--- src/rtl/regfile_dump_reader.sv ---
// regfile_dump_reader
//
// Walks a 32-entry register file through its two combinational read ports
// and streams every register from the first index up to LAST_REG out over a
// valid/ready interface. Registers are fetched two at a time into a 2-slot
// snapshot buffer, so each word shows the contents the register had in its
// FETCH cycle.
//
// Parameters
//   LAST_REG        highest register index dumped (1..31)
//
// Configuration macro
//   DUMP_SKIP_ZERO_EN  when defined, the dump starts at register 1 and
//                      register 0 is never presented; otherwise it starts at 0.
//
// Ports
//   Clk            in   clock; all state changes on the rising edge
//   Rst            in   asynchronous active-high reset
//   Start          in   one-cycle dump request, only honoured in IDLE
//   ReadRegister1  out  register file read address, port 1 (ptr)
//   ReadRegister2  out  register file read address, port 2 (ptr+1)
//   ReadData1      in   register file read data, port 1
//   ReadData2      in   register file read data, port 2
//   DumpValid      out  DumpIndex/DumpData hold a word
//   DumpReady      in   consumer accepts the word at the rising edge
//   DumpIndex      out  register number of the current word
//   DumpData       out  register contents of the current word
//   Busy           out  high while fetching or draining
//   Done           out  one-cycle pulse after the last word transfers

module regfile_dump_reader #(
    parameter int LAST_REG = 31
) (
    input  logic        Clk,
    input  logic        Rst,
    input  logic        Start,
    output logic [4:0]  ReadRegister1,
    output logic [4:0]  ReadRegister2,
    input  logic [31:0] ReadData1,
    input  logic [31:0] ReadData2,
    output logic        DumpValid,
    input  logic        DumpReady,
    output logic [4:0]  DumpIndex,
    output logic [31:0] DumpData,
    output logic        Busy,
    output logic        Done
);

    localparam logic [5:0] LAST_IDX = 6'(LAST_REG);
`ifdef DUMP_SKIP_ZERO_EN
    localparam logic [5:0] FIRST_IDX = 6'd1;
`else
    localparam logic [5:0] FIRST_IDX = 6'd0;
`endif

    typedef enum logic [1:0] {
        IDLE  = 2'd0,
        FETCH = 2'd1,
        DRAIN = 2'd2,
        DONE  = 2'd3
    } state_t;

    state_t      state_reg, state_next;
    // 6 bits wide so ptr+1 / ptr+2 past index 31 compare correctly.
    logic [5:0]  ptr_reg, ptr_next;
    logic        sel_reg, sel_next;          // buffer slot being presented
    logic [1:0]  slot_valid_reg, slot_valid_next;
    logic [5:0]  ptr_plus1;
    logic [5:0]  ptr_plus2;
    logic [31:0] rd_data [2];
    logic [31:0] cur_data;
    logic        cur_valid;

    assign ptr_plus1 = ptr_reg + 6'd1;
    assign ptr_plus2 = ptr_reg + 6'd2;
    assign rd_data[0] = ReadData1;
    assign rd_data[1] = ReadData2;

    // Snapshot buffer: both slots load together at the end of FETCH.
    genvar gi;
    generate
        for (gi = 0; gi < 2; gi++) begin : slot_g
            logic [31:0] slot_data_reg;
            always_ff @(posedge Clk or posedge Rst) begin
                if (Rst) begin
                    slot_data_reg <= 32'd0;
                end else if (state_reg == FETCH) begin
                    slot_data_reg <= rd_data[gi];
                end
            end
        end
    endgenerate

    assign cur_data  = sel_reg ? slot_g[1].slot_data_reg : slot_g[0].slot_data_reg;
    assign cur_valid = slot_valid_reg[sel_reg];

    always_ff @(posedge Clk or posedge Rst) begin
        if (Rst) begin
            state_reg      <= IDLE;
            ptr_reg        <= 6'd0;
            sel_reg        <= 1'b0;
            slot_valid_reg <= 2'b00;
        end else begin
            state_reg      <= state_next;
            ptr_reg        <= ptr_next;
            sel_reg        <= sel_next;
            slot_valid_reg <= slot_valid_next;
        end
    end

    always_comb begin
        state_next      = state_reg;
        ptr_next        = ptr_reg;
        sel_next        = sel_reg;
        slot_valid_next = slot_valid_reg;
        ReadRegister1   = 5'd0;
        ReadRegister2   = 5'd0;
        DumpValid       = 1'b0;
        DumpIndex       = 5'd0;
        DumpData        = 32'd0;
        Busy            = 1'b0;
        Done            = 1'b0;

        case (state_reg)
            IDLE: begin
                if (Start) begin
                    ptr_next        = FIRST_IDX;
                    sel_next        = 1'b0;
                    slot_valid_next = 2'b00;
                    state_next      = FETCH;
                end
            end

            FETCH: begin
                Busy          = 1'b1;
                ReadRegister1 = ptr_reg[4:0];
                ReadRegister2 = ptr_plus1[4:0];
                slot_valid_next = {(ptr_plus1 <= LAST_IDX), 1'b1};
                sel_next        = 1'b0;
                state_next      = DRAIN;
            end

            DRAIN: begin
                Busy      = 1'b1;
                DumpValid = cur_valid;
                if (cur_valid) begin
                    DumpIndex = ptr_reg[4:0] + {4'd0, sel_reg};
                    DumpData  = cur_data;
                end
                // An empty slot1 still costs one cycle, which keeps every
                // fetch group at a fixed three cycles.
                if (!cur_valid || DumpReady) begin
                    slot_valid_next[sel_reg] = 1'b0;
                    if (!sel_reg) begin
                        sel_next = 1'b1;
                    end else begin
                        sel_next = 1'b0;
                        if (ptr_plus2 > LAST_IDX) begin
                            state_next = DONE;
                        end else begin
                            ptr_next   = ptr_plus2;
                            state_next = FETCH;
                        end
                    end
                end
            end

            DONE: begin
                Done       = 1'b1;
                state_next = IDLE;
            end

            default: begin
                state_next = IDLE;
            end
        endcase
    end

endmodule

--- config.mk ---
export PLATFORM = ihp-sg13g2
export DESIGN_NAME = regfile_dump_reader
export DESIGN_NICKNAME = d
export VERILOG_FILES = /design/src/rtl/regfile_dump_reader.sv
export SDC_FILE = /design/constraint.sdc
export NUM_CORES = 1
export LEC_CHECK = 0
export ABC_AREA = 0
export BUFFER_PORTS_ARGS = -buffer_cell sg13g2_buf_4
export CAP_MARGIN = 10
export CORE_MARGIN = 20
export CORE_UTILIZATION = 53
export DETAILED_ROUTE_END_ITERATION = 16
export GPL_ROUTABILITY_DRIVEN = 0
export GPL_TIMING_DRIVEN = 0
export PLACE_DENSITY = 0.92
export SYNTH_ARGS = -nofsm -noshare
export SYNTH_HDL_FRONTEND = slang
export SYNTH_SLANG_ARGS = --single-unit
--- constraint.sdc ---
create_clock -name Clk -period 2.3 [get_ports Clk]
set_clock_uncertainty 0.15 [all_clocks]
set_input_delay 0 -clock Clk [delete_from_list [all_inputs] [get_ports Clk]]
set_output_delay 0 -clock Clk [all_outputs]
set_load 0.01 [all_outputs]
Word-level counts from Yosys, hierarchy flattened. Cells that the tools add are included.

Add/subtract/negate cells: 3. $lt $le $gt $ge: 4. Equality and inequality tests: 7. Mux-type cells: 31. Bitwise operators: 2. Reduce and logical (&&, ||, !) cells: 10.

Operator list (number): 32-bit two-way mux (3); 6-bit two-way mux (4); 5-bit two-way mux (4); 2-bit two-way mux (6); 6-bit case mux with 2 select lines (1); 1-bit two-way mux (9); 2-bit inequality test, second input constant (4); 2-bit case mux with 4 select lines (1); 6-bit by 1-bit adder with 6-bit output, second input constant (1); 6-bit by 2-bit adder with 6-bit output, second input constant (1); 6-bit by 5-bit greater-than comparator with 1-bit output, second input constant (1); 6-bit by 5-bit less-or-equal comparator with 1-bit output, second input constant (1); 2-bit case mux with 3 select lines (1); 3-bit AND reduction (2); 5-bit by 1-bit adder with 5-bit output (1); 5-bit AND reduction (1); 2-bit == test, second input constant (2); 1-bit case mux with 3 select lines (1); 3-bit nonzero test (1); 2-bit bitwise AND (1); 2-bit by 1-bit == test with 1-bit output, second input constant (1); 2-bit zero test (1); 1-bit by 2-bit less-than comparator with 1-bit output, second input constant (1); 2-bit NOT (1); other kinds (7) (7).

Flip-flop bits (word level): 75. Logic and storage cells: 63.

Depth between registers and ports, before layout. Gate-level depths: netlist of run 1.

Depth after elaboration: 8. Depth in mapped cells: 7. Depth with buffers taken out: 5.

Worst setup path after synthesis of run 1. OpenSTA, ideal clock, no wires.

Kind: register -> register. Start point: reg sel_reg. End point: reg ptr_reg[4]. Library setup time: 119 ps. Arrival time: 823 ps. Setup slack: 1208 ps. Stages on the path, launching flop included: 5. Clock period less this slack: 1092 ps. Path through: dfrbpq_1 > mux2_1 > a221oi_1 > a21oi_1 > a21o_1.

Longest elaborated chain between the ends: 6. Elaborated cells on any way between the ends: 7. Those cells by class: eq/ne (2); mux (2); reduce/logical (3).

RTL lines: start, declared (RTL line 66) `logic sel_reg, sel_next;`; start signal, assigned (RTL line 106) `sel_reg <= sel_next;`; 1-bit two-way mux (not written as such) (2 in a row) (RTL line 95) `assign cur_valid = slot_valid_reg[sel_reg];`; 1-bit zero test (RTL line 152) `if (!cur_valid || DumpReady) begin`; 1-bit logical OR (RTL line 152); 2-bit inequality test (no source line); 5-bit AND reduction (no source line) (*); end signal, assigned (RTL line 105) `ptr_reg <= ptr_next;`; end, declared (RTL line 65) `logic [5:0] ptr_reg, ptr_next;`.

Mark *: on every way between the ends. The rest lies on a longest branch, timed or not. The select of a mux whose other input is x is not followed. A chain may end at the register's enable or synchronous reset.

Worst setup path in the final report of run 1.
Start point: reg state_reg[1]. End point: out DumpIndex[4].

Longest elaborated chain between the ends: 2.

RTL lines: start, declared (RTL line 63) `state_t state_reg, state_next;`; start signal, assigned (RTL line 104) `state_reg <= state_next;`; 2-bit == test (RTL line 124) `case (state_reg)`; 5-bit two-way mux (RTL line 124); end, declared (RTL line 43) `output logic [4:0] DumpIndex,`.

Every way passes these cells.

==> run summary, run 1 <==
vias in the first global route: 3733
register area share after synthesis: 0.550
CP max stage delay: 0.18 ns
Hold Path Class: input pin to async pin
post-cts sizing count: 0
routed vias: 3767
synthesized area: 6600 sq um
Worst Tran Pin Value: 0.398 ns
commonest cells in the netlist: dfrbpq_1 (74), mux2_1 (66), nor2_1 (47)
Setup Crit Path Kind: flip-flop to primary output
clock group share of total power: 0.154
Root Buffer: buf_4
total track usage: 0.121
worst endpoint required time: 2.15 ns
Static Leak: 233 nW
Peak supply drop: 0.00806 V
Rows: 28
layout cell share with drive strength beyond 1: 0.252
GR Overflow Total: 0
R2R depth: 10
RSZ-0062 raised after global routing: no
layout net count: 648
Pins Over Slew Limit: 0
NetSw: 1.56 mW
crit path DAT: 1.96 ns
I/O pin count: 118
Clock Latency Late Sink: 0.33 ns
Hold WS: 0.0382 ns
Setup violations, final: 0
CTS tree: done
Mapped Cells: 341
Critical Path Fanout Max: 8
minimum clock period: 2.11 ns
top-count cell post-synth: dfrbpq_1
Total Wirelength: 20.7 mm
Net Count, Synth: 409
Ys Warns: 1
top cell type's share of synthesized area: 0.550
first-pass GRT wire length: 30.5 mm
routed vias/inst: 6.45
dpl hpwl: 12.8 mm
Inserted Clock Buffers: 17
Detailed Routing Iterations Pass 1: 4
largest cells by area after synthesis: dfrbpq_1 (55%), mux2_1 (18%), nor2_1 (5.2%)
Setup TNS: 0 ns
end of the worst register-to-register path: slot_g[1].slot_data_reg[14]
initial antenna violation count: 0
Die W: 152 um
Initial Util: 0.560
max-fanout violation count: 1
Clock Path Buffers: 2
worst r2r src: state_reg[1]
number of remaining DRC errors: 0
most common cell type on the critical path: buf_1
die extent in y: 152 um
drt wl/cell: 35.4 um
Fmax: 0.474 GHz
total power: 5.82 mW
logic gate share of total power: 0.351
Primary FF master, synth: dfrbpq_1
sw frac: 0.269
Synth area leader: dfrbpq_1
Pwr per Cell Area: 577 nW/um^2
worst setup path startpoint: state_reg[1]
Port-buffer cells: 116
Reg power frac: 0.494
number of well taps: 0
mean cell area of the mapped netlist: 19.3 sq um
status: complete, but fails checks
synth unique cells: 26
Fin. Hold Viols: 0
largest net degree at the start of global routing: 17
Max stage delay cell, worst path: dfrbpq_1
Seq cells post-synth: 74
P_int: 4.25 mW
Critical Path Sink: DumpIndex[4]
H-tree levels: 4
Max Cap Viol: 0
violated checks: max-fanout violations
Iter 0 DRT Violations: 341
core area: 11800 sq um
setup bufs post-CTS: 0
Rel. slew slack: 0.841
startpoint types: flip-flop
Worst-path clk slew: 0.04 ns
crit end category: primary output
ANT cells: 0
R2R setup slack: 0.25 ns
die area: 23000 sq um
Tcrit/Tclk final: 0.917
Critical Path, Cell by Cell: buf_4 > buf_1 > nor2b_2 > buf_1 > nand2_1 > buf_2 > buf_1 > buf_2 > buf_1 > nor2_1 > buf_4
Final ANT Viol Nets: 0
Synth-to-Final Area Change: 52.8%
CTS Sinks: 74
max reg flops: 64
-- stage by stage --
stage	cells	utilization	cell area, sq um	setup WS [ns]
global placement	457	0.703	8280	0.154
global route	584	0.855	10100	0.0821
detailed placement	493	0.725	8540	0.404
floorplan	341	-	6600	0.654
CTS	584	0.855	10100	0.253
finish	584	0.855	10100	0.191
-- critical path, delay by kind of cell (launching register included) --
family                 cells  cell delay [ns]
buffers and inverters      8             1.08
flip-flops                 1             0.18
AND/OR/NAND/NOR            3             0.37
-- cell families (layout without fill, tap and decap cells) --
group | after synthesis | after routing | synth area share
flip-flops | 74 | 74 | 0.550
AO/OA/AOI/OAI | 52 | 52 | 0.0756
AND/OR/NAND/NOR | 109 | 109 | 0.135
buffers and inverters | 36 | 279 | 0.0503
other | 1 | 1 | 0.00110
multiplexers | 66 | 66 | 0.182
XOR/XNOR | 3 | 3 | 0.00660
-- worst min path at each step --
stage,startpoint,end,slack (ns),depth (start not counted)
after detailed placement,ReadData2[16],slot_g[1].slot_data_reg[16],0.04,2
after global routing,Rst,slot_g[1].slot_data_reg[26],0.06,4
after CTS,Rst,slot_g[1].slot_data_reg[26],0.03,4
final,Rst,slot_g[1].slot_data_reg[26],0.04,4
after global placement,ReadData1[13],slot_g[0].slot_data_reg[13],0.04,2
after floorplan,ReadData1[0],slot_g[0].slot_data_reg[0],-0.02,1
-- power groups by stage --
stage	Clock [mW]	Combinational [mW]	Sequential (mW)
after detailed placement	0	1.80	2.84
after global placement	0	1.64	2.82
final	0.898	2.04	2.88
after global routing	0.944	2.17	2.91
after CTS	0.877	1.92	2.83
after floorplan	0	1.26	2.76
-- area by class of cell --
| class | instances | area, sq um |
|---|---|---|
| Sequential cell | 74 | 3630 |
| Clock buffer | 17 | 392 |
| Tie cell | 1 | 7.26 |
| Multi-Input combinational cell | 230 | 2630 |
| Timing Repair Buffer | 220 | 3060 |
| Clock inverter | 6 | 32.7 |
| Fill cell | 317 | 1710 |
| Buffer | 24 | 267 |
| Inverter | 12 | 65.3 |
-- metal layers --
| layer | global-route usage | vias up | wire [um] | share of wire |
|---|---|---|---|---|
| Metal1 | - | 1692 | - | - |
| Metal2 | 0.333 | 1821 | 10600 | 0.52 |
| Metal3 | 0.166 | 249 | 8060 | 0.39 |
| Metal4 | 0.00730 | 5 | 1900 | 0.092 |
| Metal5 | 0 | - | 50 | 0.0024 |
-- cells in the final DEF, fill, tap and decap left out, types with 2 or more instances in the layout --
master	count
o21ai_1	9
nand2_1	12
dlygate4sd3_1	68
inv_1	18
nor3_1	4
a221oi_1	2
buf_8	20
buf_4	119
mux2_1	66
dfrbpq_1	74
nand2b_1	4
nor2_1	47
buf_1	47
a21oi_1	35
nor2b_1	33
nand4_1	2
xnor2_1	2
nand3_1	3
a21o_1	3
a22oi_1	3
buf_2	7
-- repair_timing --
item                                   CTS  global route
hold buffers                            68             0
endpoints found under the hold margin   73             0
setup endpoints to repair                0             0
(Power assumes the default switching activity.)
==> inputs of run 2 (changes only) <==
- CORE_UTILIZATION: 53 -> 47
- PLACE_DENSITY: 0.92 -> 0.86
- clock period: 2.3 -> 1.8 ns (I/O delays scaled with it)
==> run summary, run 2 (same netlist as run 1, synthesis figures left out) <==
Clock Latency Late Sink: 0.33 ns
number of remaining DRC errors: 0
largest net degree at the start of global routing: 17
most frequent cells in the layout: buf_4 (123), dfrbpq_1 (74), dlygate4sd3_1 (67)
GR Overflow Total: 0
routed vias/inst: 5.94
max reg flops: 64
die extent in y: 158 um
CTS tree: done
Rel. slew slack: 0.828
Synth-to-Final Area Change: 54.5%
Fill cells: 482
Setup violations, final: 0
number of well taps: 0
Rows: 30
Detailed Routing Iterations Pass 1: 4
Max Cap Viol: 0
violated checks: max-fanout violations
total track usage: 0.101
Reg area: 3630 sq um
Initial Util: 0.493
startpoint types: flip-flop
worst endpoint required time: 1.65 ns
crit path DAT: 1.58 ns
Inserted Clock Buffers: 17
routed vias: 3470
drt wl/cell: 31.7 um
Max stage delay cell, worst path: dfrbpq_1
most common cell type on the critical path: buf_4
H-tree levels: 4
Fmax: 0.578 GHz
cell family with most CP delay: buffers and inverters
Iter 0 DRT Violations: 215
Setup Crit Path Kind: flip-flop to primary output
Total Wirelength: 18.5 mm
Place WS: -0.163 ns
ANT cells: 0
worst setup margin: 0.0691 ns
initial antenna violation count: 0
Worst Path Buf+Inv: 8
crit end category: primary output
vias in the first global route: 3620
Tcrit/Tclk final: 0.962
Final ANT Viol Nets: 0
minimum clock period: 1.73 ns
Pwr per Cell Area: 719 nW/um^2
Peak supply drop: 0.0104 V
Port-buffer cells: 116
layout cell share with drive strength beyond 1: 0.279
layout net count: 648
Worst-path clk slew: 0.03 ns
Critical Path, Cell by Cell: buf_4 > buf_4 > nor2b_2 > buf_8 > nand2_1 > buf_2 > buf_8 > buf_4 > buf_8 > nor2_2 > buf_4
Pins Over Slew Limit: 0
first-pass GRT wire length: 28.0 mm
Final Core Density: 0.761
core area: 13400 sq um
Static Leak: 318 nW
max-fanout violation count: 1
Die W: 158 um
status: complete, but fails checks
die area: 25100 sq um
multi-input logic area: 2660 sq um
CP max stage delay: 0.17 ns
commonest non-fill, non-tap cell in the layout: buf_4
I/O pin count: 118
dpl hpwl: 13.0 mm
Hold Path Class: input pin to async pin
CTS Sinks: 74
Worst Tran Pin Value: 0.432 ns
Fin. Hold Viols: 0
Critical Path Fanout Max: 8
Clock Path Buffers: 2
Root Buffer: buf_4
run 2: where the power goes:
| group | switching (mW) | internal, mW |
|---|---|---|
| logic | 1.10 | 1.47 |
| clock network | 0.448 | 0.679 |
| registers | 0.294 | 3.33 |
run 2: layer usage:
layer   wire, um  vias up  global-route usage
Metal1         -     1699                   -
Metal3      7350      126               0.136
Metal5        20        -                   0
Metal2     10200     1643               0.285
Metal4       916        2             0.00108
run 2: metrics by stage:
stage / setup TNS, ns / power, mW / hold WS, ns / area [sq um] / std cells
floorplan: 0 / 5.13 / -0.0209 / 6600 / 341
finish: 0 / 7.33 / 0.0319 / 10200 / 584
CTS: 0 / 7.19 / 0.0236 / 10100 / 583
global placement: -24.75 / 5.72 / 0.0441 / 8280 / 457
detailed placement: -2.15 / 5.93 / 0.0449 / 8540 / 493
global route: -0.128 / 7.66 / 0.0209 / 10200 / 584
run 2: what timing repair did:
| action | in CTS | in global routing |
|---|---|---|
| setup endpoints to repair | 44 | 42 |
| resized for setup | 10 | 17 |
| hold buffers | 67 | 0 |
| endpoints found under the hold margin | 74 | 0 |
| setup buffers | 0 | 1 |
run 2: worst min-delay path: stages:
cell	delay [ns]
buf_4	0.06
inv_1	0.03
buf_1	0.13
buf_1	0.16
run 2: worst paths after layout:
check	start	depth (start not counted)	slack, ns	to
setup / recovery	state_reg[1]	11	0.07	DumpData[22]
hold / removal	Rst	4	0.03	slot_g[1].slot_data_reg[27]
setup reg to reg	state_reg[0]	9	0.14	slot_g[0].slot_data_reg[28]
hold reg to reg	slot_valid_reg[0]	2	0.16	slot_valid_reg[0]
max in group asynchronous	Rst	5	1.06	slot_g[0].slot_data_reg[31]
min in group Clk	ReadData2[20]	3	0.09	slot_g[1].slot_data_reg[20]
run 2: layout make-up:
type,instances,share of cell area
tie,1,0.000712
timing repair buffer,220,0.306
inverter,12,0.00641
sequential,74,0.356
clock inverter,6,0.00321
multi-input combinational,230,0.261
buffer,24,0.0281
clock buffer,17,0.0385
==> inputs of run 3 (changes only) <==
- MAX_ROUTING_LAYER: not set -> Metal4
==> run summary, run 3 (same netlist as run 1, synthesis figures left out) <==
status: complete, but fails checks
violated checks: max-fanout violations
die area: 25100 sq um
core area: 13400 sq um
total track usage: 0.140
WL Metal2: 10.7 mm
die extent in y: 158 um
dpl hpwl: 13.0 mm
Initial Util: 0.493
H-tree levels: 4
most common cell type on the critical path: buf_8
Iter 0 DRT Violations: 204
Fill cells: 484
Hold WS: 0.0448 ns
Synth-to-Final Area Change: 54.7%
max-fanout violation count: 1
Critical Path, Cell by Cell: buf_4 > buf_4 > nor2b_2 > buf_8 > nand2_1 > buf_2 > buf_8 > buf_4 > buf_8 > nor2_2 > buf_8
I/O pin count: 118
Pwr per Cell Area: 721 nW/um^2
routed wl Metal4: 621 um
Worst-path clk slew: 0.03 ns
initial antenna violation count: 0
Clock Latency Late Sink: 0.33 ns
commonest non-fill, non-tap cell in the layout: buf_4
Root Buffer: buf_4
Static Leak: 317 nW
startpoint types: flip-flop
GR Overflow Total: 0
Worst Tran Pin Value: 0.445 ns
worst endpoint required time: 1.65 ns
CP max stage delay: 0.17 ns
ANT cells: 0
minimum clock period: 1.72 ns
Reg area: 3630 sq um
Max Cap Viol: 0
Critical Path Fanout Max: 8
Setup violations, final: 0
max reg flops: 64
Max stage delay cell, worst path: dfrbpq_1
Clock Path Buffers: 2
Tcrit/Tclk final: 0.958
Pins Over Slew Limit: 0
routed vias: 3450
Hold Path Class: input pin to async pin
Total Wirelength: 18.7 mm
first-pass GRT wire length: 28.1 mm
Inserted Clock Buffers: 17
multi-input logic area: 2670 sq um
CTS Sinks: 74
Peak supply drop: 0.0127 V
number of remaining DRC errors: 0
Placed Cells incl. Taps: 493
CTS tree: done
Rel. slew slack: 0.822
Final ANT Viol Nets: 0
crit end category: primary output
Die W: 158 um
final cell count without fillers: 584
vias in the first global route: 3613
layout net count: 648
Fmax: 0.580 GHz
total power: 7.36 mW
Rows: 30
Fin. Hold Viols: 0
Port-buffer cells: 116
crit path DAT: 1.57 ns
WL Metal3: 7.39 mm
routed vias/inst: 5.91
Detailed Routing Iterations Pass 1: 4
most frequent cells in the layout: buf_4 (121), dfrbpq_1 (74), dlygate4sd3_1 (67)
Setup Crit Path Kind: flip-flop to primary output
largest net degree at the start of global routing: 17
number of well taps: 0
drt wl/cell: 32.0 um
layout cell share with drive strength beyond 1: 0.284
==> run 3: cell types whose count changed in the layout (fill, tap and decap cells not counted) <==
cell,before,now
buf_8,24,25
nor2_2,7,10
nor2_1,40,37
buf_2,8,9
buf_4,123,121
==> run 3: path summary, 6_finish.rpt <==
kind                              startpoint                          end  slack [ns]  cells after the start
min                                      Rst  slot_g[1].slot_data_reg[27]        0.04                      4
min reg2reg                slot_valid_reg[0]            slot_valid_reg[0]        0.16                      2
max in group asynchronous                Rst  slot_g[0].slot_data_reg[31]        1.05                      5
min in group Clk               ReadData2[20]  slot_g[1].slot_data_reg[20]        0.09                      3
max                             state_reg[1]                 DumpData[22]        0.08                     11
max reg2reg                     state_reg[0]  slot_g[0].slot_data_reg[28]        0.15                      9
==> run 3: area by class of cell <==
cell class | count | share of cell area
multi-input combinational | 230 | 0.262
inverter | 12 | 0.00640
buffer | 24 | 0.0267
clock inverter | 6 | 0.00320
sequential | 74 | 0.355
tie | 1 | 0.000711
clock buffer | 17 | 0.0384
timing repair buffer | 220 | 0.308
==> run 3: per-layer routing <==
layer,vias up,track usage,part of all wire
Metal4,0,0.00108,0.033
Metal1,1696,-,-
Metal3,121,0.135,0.40
Metal2,1633,0.285,0.57
Metal5,-,-,0
==> run 3: repair_timing <==
action,CTS,global route
resized for setup,10,21
hold endpoints to repair,74,0
hold buffers,67,0
endpoints found under the setup margin,44,42
setup buffers,0,1
==> run 3: critical path, delay by kind of cell, from the launching register on <==
kind                   cells  cell delay [ns]
DFF                        1             0.17
and+or+nand+nor            3             0.30
buffers and inverters      8             0.78
==> run 3: where the power goes <==
group | switching (mW) | internal (mW) | total (mW)
combinational | 1.12 | 1.47 | 2.60
clock | 0.457 | 0.679 | 1.14
sequential | 0.294 | 3.33 | 3.62
==> run 3: stage by stage <==
stage	cell area [sq um]	TNS, ns	setup slack (ns)	util
after floorplan	6600	0	0.154	-
after global placement	8280	-24.75	-0.348	0.618
after detailed placement	8540	-2.15	-0.163	0.638
after CTS	10100	0	0.000834	0.754
after global routing	10200	-0.0631	-0.0279	0.762
final	10200	0	0.0752	0.762
